$ cat src/rtl/match_controller.sv
// Match sequencing for a paddle game: serve delay, point scoring, win detection and start/pause.
// Optional pause support is enabled by defining MATCH_CTRL_PAUSE_EN.
module match_controller #(
   parameter int unsigned X_POS_W       = 10,
   parameter int unsigned SCORE_W       = 4,
   parameter int unsigned WIN_SCORE     = 7,
   parameter int unsigned SERVE_FRAMES  = 60,
   parameter int unsigned SCREEN_H_RES  = 640,
   parameter int unsigned SCREEN_BORDER = 10
) (
   input  logic               clk_i,
   input  logic               rst_ni,
   input  logic               new_frame_i,
   input  logic               start_key_i,
   input  logic [X_POS_W-1:0] ball_x_i,
   output logic               run_o,
   output logic               ball_reset_o,
   output logic [SCORE_W-1:0] player_score_o,
   output logic [SCORE_W-1:0] enemy_score_o,
   output logic [2:0]         state_o,
   output logic               winner_o
);

   localparam logic [2:0] StIdle     = 3'd0;
   localparam logic [2:0] StServe    = 3'd1;
   localparam logic [2:0] StPlay     = 3'd2;
   localparam logic [2:0] StPoint    = 3'd3;
   localparam logic [2:0] StGameOver = 3'd4;
`ifdef MATCH_CTRL_PAUSE_EN
   localparam logic [2:0] StPaused   = 3'd5;
`endif

   localparam int unsigned        CntW      = $clog2(SERVE_FRAMES + 1);
   localparam logic [CntW-1:0]    CntLast   = CntW'(SERVE_FRAMES - 1);
   localparam logic [SCORE_W-1:0] ScoreMax  = '1;
   localparam logic [SCORE_W-1:0] WinScore  = SCORE_W'(WIN_SCORE);
   localparam logic [X_POS_W-1:0] RightLim  = X_POS_W'(SCREEN_H_RES);
   localparam logic [X_POS_W-1:0] LeftLim   = X_POS_W'(SCREEN_BORDER);

   logic [2:0]         state_q, state_d;
   logic [CntW-1:0]    cnt_q, cnt_d;
   logic [SCORE_W-1:0] player_q, player_d;
   logic [SCORE_W-1:0] enemy_q, enemy_d;
   logic               winner_q, winner_d;
   logic               run_q, run_d;
   logic               ball_reset_q, ball_reset_d;
   logic               pt_player_q, pt_player_d;
   logic               start_q;
   // Blocks the first cycle after reset so a held key cannot look like a fresh press.
   logic               armed_q;
   logic               start_press;

   assign start_press = start_key_i & ~start_q & armed_q;

   always_comb begin
      state_d      = state_q;
      cnt_d        = cnt_q;
      player_d     = player_q;
      enemy_d      = enemy_q;
      winner_d     = winner_q;
      pt_player_d  = pt_player_q;
      ball_reset_d = 1'b0;
      case (state_q)
         StIdle: begin
            if (start_press) begin
               player_d     = '0;
               enemy_d      = '0;
               winner_d     = 1'b0;
               cnt_d        = '0;
               ball_reset_d = 1'b1;
               state_d      = StServe;
            end
         end
         StServe: begin
            if (new_frame_i) begin
               if (cnt_q == CntLast) begin
                  cnt_d   = '0;
                  state_d = StPlay;
               end else begin
                  cnt_d = cnt_q + 1'b1;
               end
            end
         end
         StPlay: begin
            // A scoring frame wins over a simultaneous start press.
            if (new_frame_i && (ball_x_i > RightLim)) begin
               enemy_d      = (enemy_q == ScoreMax) ? enemy_q : enemy_q + 1'b1;
               pt_player_d  = 1'b0;
               ball_reset_d = 1'b1;
               state_d      = StPoint;
            end else if (new_frame_i && (ball_x_i < LeftLim)) begin
               player_d     = (player_q == ScoreMax) ? player_q : player_q + 1'b1;
               pt_player_d  = 1'b1;
               ball_reset_d = 1'b1;
               state_d      = StPoint;
`ifdef MATCH_CTRL_PAUSE_EN
            end else if (start_press) begin
               state_d = StPaused;
`endif
            end
         end
         StPoint: begin
            if (pt_player_q ? (player_q == WinScore) : (enemy_q == WinScore)) begin
               winner_d = pt_player_q;
               state_d  = StGameOver;
            end else begin
               state_d = StServe;
            end
         end
         StGameOver: begin
            if (start_press) state_d = StIdle;
         end
`ifdef MATCH_CTRL_PAUSE_EN
         StPaused: begin
            if (start_press) state_d = StPlay;
         end
`endif
         default: state_d = StIdle;
      endcase
      run_d = (state_d == StPlay);
   end

   always_ff @(posedge clk_i or negedge rst_ni) begin
      if (!rst_ni) begin
         state_q      <= StIdle;
         cnt_q        <= '0;
         player_q     <= '0;
         enemy_q      <= '0;
         winner_q     <= 1'b0;
         pt_player_q  <= 1'b0;
         run_q        <= 1'b0;
         ball_reset_q <= 1'b0;
         start_q      <= 1'b0;
         armed_q      <= 1'b0;
      end else begin
         state_q      <= state_d;
         cnt_q        <= cnt_d;
         player_q     <= player_d;
         enemy_q      <= enemy_d;
         winner_q     <= winner_d;
         pt_player_q  <= pt_player_d;
         run_q        <= run_d;
         ball_reset_q <= ball_reset_d;
         start_q      <= start_key_i;
         armed_q      <= 1'b1;
      end
   end

   assign run_o          = run_q;
   assign ball_reset_o   = ball_reset_q;
   assign player_score_o = player_q;
   assign enemy_score_o  = enemy_q;
   assign state_o        = state_q;
   assign winner_o       = winner_q;

endmodule

$ cat config.mk
export PLATFORM = asap7
export DESIGN_NAME = match_controller
export DESIGN_NICKNAME = d
export VERILOG_FILES = /design/src/rtl/match_controller.sv
export SDC_FILE = /design/constraint.sdc
export NUM_CORES = 1
export LEC_CHECK = 0
export ABC_CLOCK_PERIOD_IN_PS = 940
export BUFFER_PORTS_ARGS = -buffer_cell BUFx2_ASAP7_75t_R
export CAP_MARGIN = 15
export CORE_ASPECT_RATIO = 0.9
export CORE_MARGIN = 1
export CORE_UTILIZATION = 45
export CORNER = WC
export CTS_BUF_LIST = BUFx8_ASAP7_75t_R BUFx16f_ASAP7_75t_R
export CTS_CLUSTER_DIAMETER = 15
export DETAILED_ROUTE_END_ITERATION = 12
export PLACE_DENSITY_LB_ADDON = 0.12
export SYNTH_ARGS = -nofsm -noshare
export SYNTH_HDL_FRONTEND = slang
export SYNTH_SLANG_ARGS = --single-unit
$ cat constraint.sdc
# times in ps, capacitances in fF
create_clock -name clk_i -period 940 [get_ports clk_i]
set_clock_uncertainty 10 [all_clocks]
set_input_delay 141 -clock clk_i [delete_from_list [all_inputs] [get_ports clk_i]]
set_output_delay 141 -clock clk_i [all_outputs]
set_load 1 [all_outputs]
=== Word-level counts from Yosys, hierarchy flattened ===
Cells that the tools add are included.

* $add $sub $neg: 3
* Equal/unequal tests: 18
* Bitwise logic cells: 3
* Muxes and demuxes: 30
* Order comparisons: 2
* Reduce and logical (&&, ||, !) cells: 12

{| class="wikitable"
|+ Operators by type and width
! operator !! number
|-
| 4-bit 2-to-1 mux || 6
|-
| 3-bit 2-to-1 mux || 7
|-
| 6-bit 2-to-1 mux || 3
|-
| 2-bit != test, second input constant || 8
|-
| 4-bit one-hot mux with 2 select lines || 2
|-
| 3-bit one-hot mux with 5 select lines || 1
|-
| 6-bit one-hot mux with 2 select lines || 1
|-
| 10-bit > comparator, second input constant || 1
|-
| 10-bit by 4-bit less-than comparator with 1-bit output, second input constant || 1
|-
| 3-bit by 2-bit equality test with 1-bit output, second input constant || 3
|-
| 4-bit by 1-bit adder with 4-bit output, second input constant || 2
|-
| 4-bit by 3-bit equality test with 1-bit output, second input constant || 2
|-
| 4-bit equality test, second input constant || 2
|-
| 1-bit 2-to-1 mux || 8
|-
| 2-bit nonzero test || 4
|-
| 6-bit by 1-bit adder with 6-bit output, second input constant || 1
|-
| 6-bit equality test, second input constant || 1
|-
| 3-bit AND reduction || 2
|-
| 5-bit AND reduction || 1
|-
| 1-bit one-hot mux with 2 select lines || 2
|-
| 4-bit AND reduction || 1
|-
| 3-bit by 1-bit equality test with 1-bit output, second input constant || 1
|-
| 3-bit equality test, second input constant || 1
|-
| 3-bit zero test || 1
|-
| other kinds (4) || 6
|}

* Bits of input ports: 14
* Logic and storage cells: 78
* Register bits: 23
* Output and inout port bits: 14

=== Depth between registers and ports, before layout ===
* Depth in word-level cells: 6
* Mapped depth: 6
* Depth with buffers taken out: 4

=== Worst setup path after synthesis ===
No wires, ideal clock.

* Path type: input to register
* Start point: input port ball_x_i[6]
* End point: register player_q[1] (netlist: player_score_o[1])
* Setup slack: 483.8 ps
* Library setup time: 10.6 ps
* Data required time: 919.4 ps
* Buffers on the path: 1
* Cell stages on the path: 5
* Arrival time: 435.6 ps
* Path through: OR4x1 -> OR3x1 -> OR5x1 -> OA211x2 -> BUFx6f

* Longest elaborated chain between the ends: 4
* Elaborated cells on any way between the ends: 7
* Classes of those cells: order compare: 2; eq/ne: 2; reduce/logical: 3

{| class="wikitable"
|+ Ends and longest elaborated chain
! element !! RTL line !! text
|-
| start: declaration || 15 || <nowiki>input logic [X_POS_W-1:0] ball_x_i,</nowiki>
|-
| 10-bit by 4-bit less-than comparator with 1-bit output or 10-bit > comparator (tied branches) || 91, 86 ||
|-
| 1-bit logical AND (on tied branches) || 91, 86 ||
|-
| 2-bit != test (no line) || n/a ||
|-
| 5-bit AND reduction (no line) * || n/a ||
|-
| end signal: assignment || 138 || <nowiki>player_q <= player_d;</nowiki>
|-
| end: declaration || 42 || <nowiki>logic [SCORE_W-1:0] player_q, player_d;</nowiki>
|}

Mark *: on every way between the ends. The rest lies on a longest branch, timed or not.
A chain may end at the register's enable or synchronous reset.

=== Worst setup path in the final report ===
* Start point: register state_q[1] (netlist: state_o[1])
* End point: output port state_o[1]

{| class="wikitable"
|+ RTL lines
! element !! RTL line !! text
|-
| start: declaration || 40 || <nowiki>logic [2:0] state_q, state_d;</nowiki>
|-
| start signal: assignment || 125 || <nowiki>state_q <= StIdle;</nowiki>
|-
| start signal: assignment || 136 || <nowiki>state_q <= state_d;</nowiki>
|-
| end: declaration || 20 || <nowiki>output logic [2:0] state_o,</nowiki>
|}

No word-level cell between the ends.

==> impl_metrics.tcl <==
set metrics [dict create \
    synth.ff_latch_count 23 \
    post-dp-hpwl_um 340 \
    maximum_number_of_pins_on_one_net_before_global_route_repair 24 \
    clk_path_buf_depth 2 \
    m4RoutedLength_um 43 \
    hold_violations 0 \
    worst_skew_pair.late_latency_ps 64 \
    max_slew_margin_pct 50.5 \
    yosys.cell_types.count 30 \
    post_synthesis_xor_xnor_area_fraction_pct 0 \
    buffers_inserted_during_post_cts_setup_optimization 0 \
    io-pin-count 28 \
    final_layout_size_suffix_gt1_share_pct 32.0 \
    setup.worst_path.end "state_o[1]" \
    via_per_inst 6.67 \
    max_clock_freq_mhz 2360 \
    die-height_um 8.43 \
    finalSetupTns_ps 0 \
    cts_num_sinks 23 \
    synth_comb_area_leader "simple AND/OR/NAND/NOR gates" \
    drt-m2-wl_um 179 \
    synth_seq_area_share_pct 42.2 \
    rr_worst_depth 4 \
    cts_resized 0 \
    detail_route.wl_per_cell_um 1.73 \
    synth.cells.most_frequent "INVx1_ASAP7_75t_R, DFFASRHQNx1_ASAP7_75t_R, AND2x2_ASAP7_75t_R, AND3x1_ASAP7_75t_R, OA21x2_ASAP7_75t_R" \
    synthesis_to_layout_area_growth_pct 21.5 \
    period_share_pct 45.1 \
    dominantRegCellSynth "DFFASRHQNx1_ASAP7_75t_R" \
    cts-hold-fix-buffers 0 \
    grt.total_usage_pct 7.05 \
    nNetsFinal 218 \
    fin_hold_ws_ps 71.0 \
    grt_setup_unrepaired "false" \
    totalWireLength_um 432 \
    worst_hold_path_type "in2reg" \
    synthTopCellsByArea "DFFASRHQNx1_ASAP7_75t_R, INVx1_ASAP7_75t_R, OA21x2_ASAP7_75t_R" \
    start_util_pct 47.1 \
    cts_tree "done" \
    critical_path_class "reg2out" \
    grt_first_pass_wirelength_um 697 \
    count_of_yosys_warnings_during_synthesis 1 \
    path_clk_slew_ps 23 \
    critPathLaunchType "register" \
    rows 23 \
    cp_max_fo 7 \
    cell_pwr_density_mw_per_mm2 2860 \
    drtPass1Iterations 2 \
    r2r_end "state_o[0]" \
    clock_tree_root_buffer_cell "BUFx8_ASAP7_75t_R" \
    report.final.setup_viol 0 \
    reg2reg_slack_ps 529 \
    num-fill-cells 248 \
    critical_path.endpoint_type "primary output" \
    grt_overflow_total 0 \
    crit_required_ps 789 \
    arrival_ps 273 \
    run_status "finished clean" \
    postSynth.asyncResetShare_pct 100 \
    postSynthAreaPerCell_um2 0.134 \
    final.min_clock_period_ps 424 \
    synth.cell_area_um2 20.7 \
    synthCells 154 \
    yosys.area.top_type_share_pct 42.2 \
    simple_gate_area_share_of_the_yosys_netlist_pct 31.0 \
    power.ir.vdd_worst_mv 1.17 \
    die_w_um 9.14 \
    synth_adder_area_share_pct 0 \
    critical_path.startpoint "state_o[1]" \
    detailroute.via_count 1660 \
    synth.most_common_cell "INVx1_ASAP7_75t_R" \
    cts-buffers-inserted 3 \
    synth.largest_area_cell "DFFASRHQNx1_ASAP7_75t_R" \
    synth-compound-area-share_pct 19.1 \
    first_global_vias 1538 \
    routed-wl-m3_um 195 \
    top_signal_layer_used "M5" \
    antennaDiodeCount 0 \
    1st_iter_drt_viols 63 \
    regToRegStartpoint "cnt_q[0]" \
    io_buffer_count 27 \
    total_leakage_power_nw 257 \
    number_of_antenna_violating_nets_in_the_routed_design 0 \
    drc 0 \
    worstMarginPinSlew_ps 158 \
    final-max-slew-violation-count 0 \
    place_congestion 0.509 \
    design.core.area_um2 43.9 \
    max_cap_viol_count 0 \
    htree_levels 1 \
    design.die.area_um2 77.1 \
]
==> state kept, by name, indices dropped and copies added, names as in the netlist <==
register	flops
armed_q	1
ball_reset_o	1
cnt_q	6
enemy_score_o	4
player_score_o	4
pt_player_q	1
run_o	1
start_q	1
state_o	3
winner_o	1
==> power breakdown <==
part	leakage, nW	switching (mW)	internal (mW)
Clock	10.3	0.00686	0.00867
Sequential	47.5	0.00731	0.0246
Combinational	199	0.0118	0.0123
==> through the flow <==
step	area [um^2]	cells	setup WS, ps	power, mW	util (%)
2_1_floorplan	21.7	177	484	0.0499	-
3_3_place_gp	24.6	245	479	0.0556	55.9
3_5_place_dp	24.6	245	474	0.0563	55.9
4_1_cts	25.1	249	514	0.0719	57.2
5_1_grt	25.1	249	504	0.0743	57.2
6_report	25.1	249	516	0.0717	57.2
==> worst max-delay path, stage by stage, from the launching register on <==
cell	delay [ps]
DFFASRHQNx1_ASAP7_75t_R	125
INVx2_ASAP7_75t_R	44
BUFx2_ASAP7_75t_R	40
==> layout by cell type, fill, tap and decap left out, types with 5 or more instances in the layout <==
master / instances
DFFASRHQNx1_ASAP7_75t_R: 23
NAND2x1_ASAP7_75t_R: 5
AO32x1_ASAP7_75t_R: 5
INVx1_ASAP7_75t_R: 25
OR5x1_ASAP7_75t_R: 6
OA21x2_ASAP7_75t_R: 10
AND2x2_ASAP7_75t_R: 11
OR4x1_ASAP7_75t_R: 6
BUFx2_ASAP7_75t_R: 27
AND3x1_ASAP7_75t_R: 11
OR3x1_ASAP7_75t_R: 9
TIEHIx1_ASAP7_75t_R: 24
==> worst min path at each step <==
stage / depth (start not counted) / from / endpoint / slack (ps)
finish: 1 / start_key_i / start_q / 71
global route: 1 / start_key_i / start_q / 70
CTS: 1 / start_key_i / start_q / 71
detailed placement: 1 / player_score_o[3] / player_score_o[3] / 89
global placement: 1 / player_score_o[3] / player_score_o[3] / 85
floorplan: 1 / player_score_o[3] / player_score_o[3] / 81
==> metal layers <==
metal	vias up	GRT usage, %
M7	-	0
M6	0	0
M1	626	-
M3	110	13.3
M5	0	1.97
M4	18	2.33
M2	906	16.9
==> kinds of logic (layout without fill, tap and decap cells) <==
logic type      Yosys count  after routing
compound gates           34             34
flops                    23             23
buf+inv                  30             56
simple gates             66             66
other cells               1             24
==> final cells by class <==
cell class / instances / area (um^2) / share of cell area (%)
Clock buffer: 3 / 0.525 / 2.09
Sequential cell: 23 / 8.72 / 34.7
Clock inverter: 1 / 0.0437 / 0.174
Tie cell: 24 / 1.05 / 4.18
Timing Repair Buffer: 27 / 1.97 / 7.84
Inverter: 25 / 1.11 / 4.41
Tap cell: 46 / 1.34 / 5.34
Multi-Input combinational cell: 100 / 10.4 / 41.3
No activity file was read; power rests on OpenSTA's default activity.
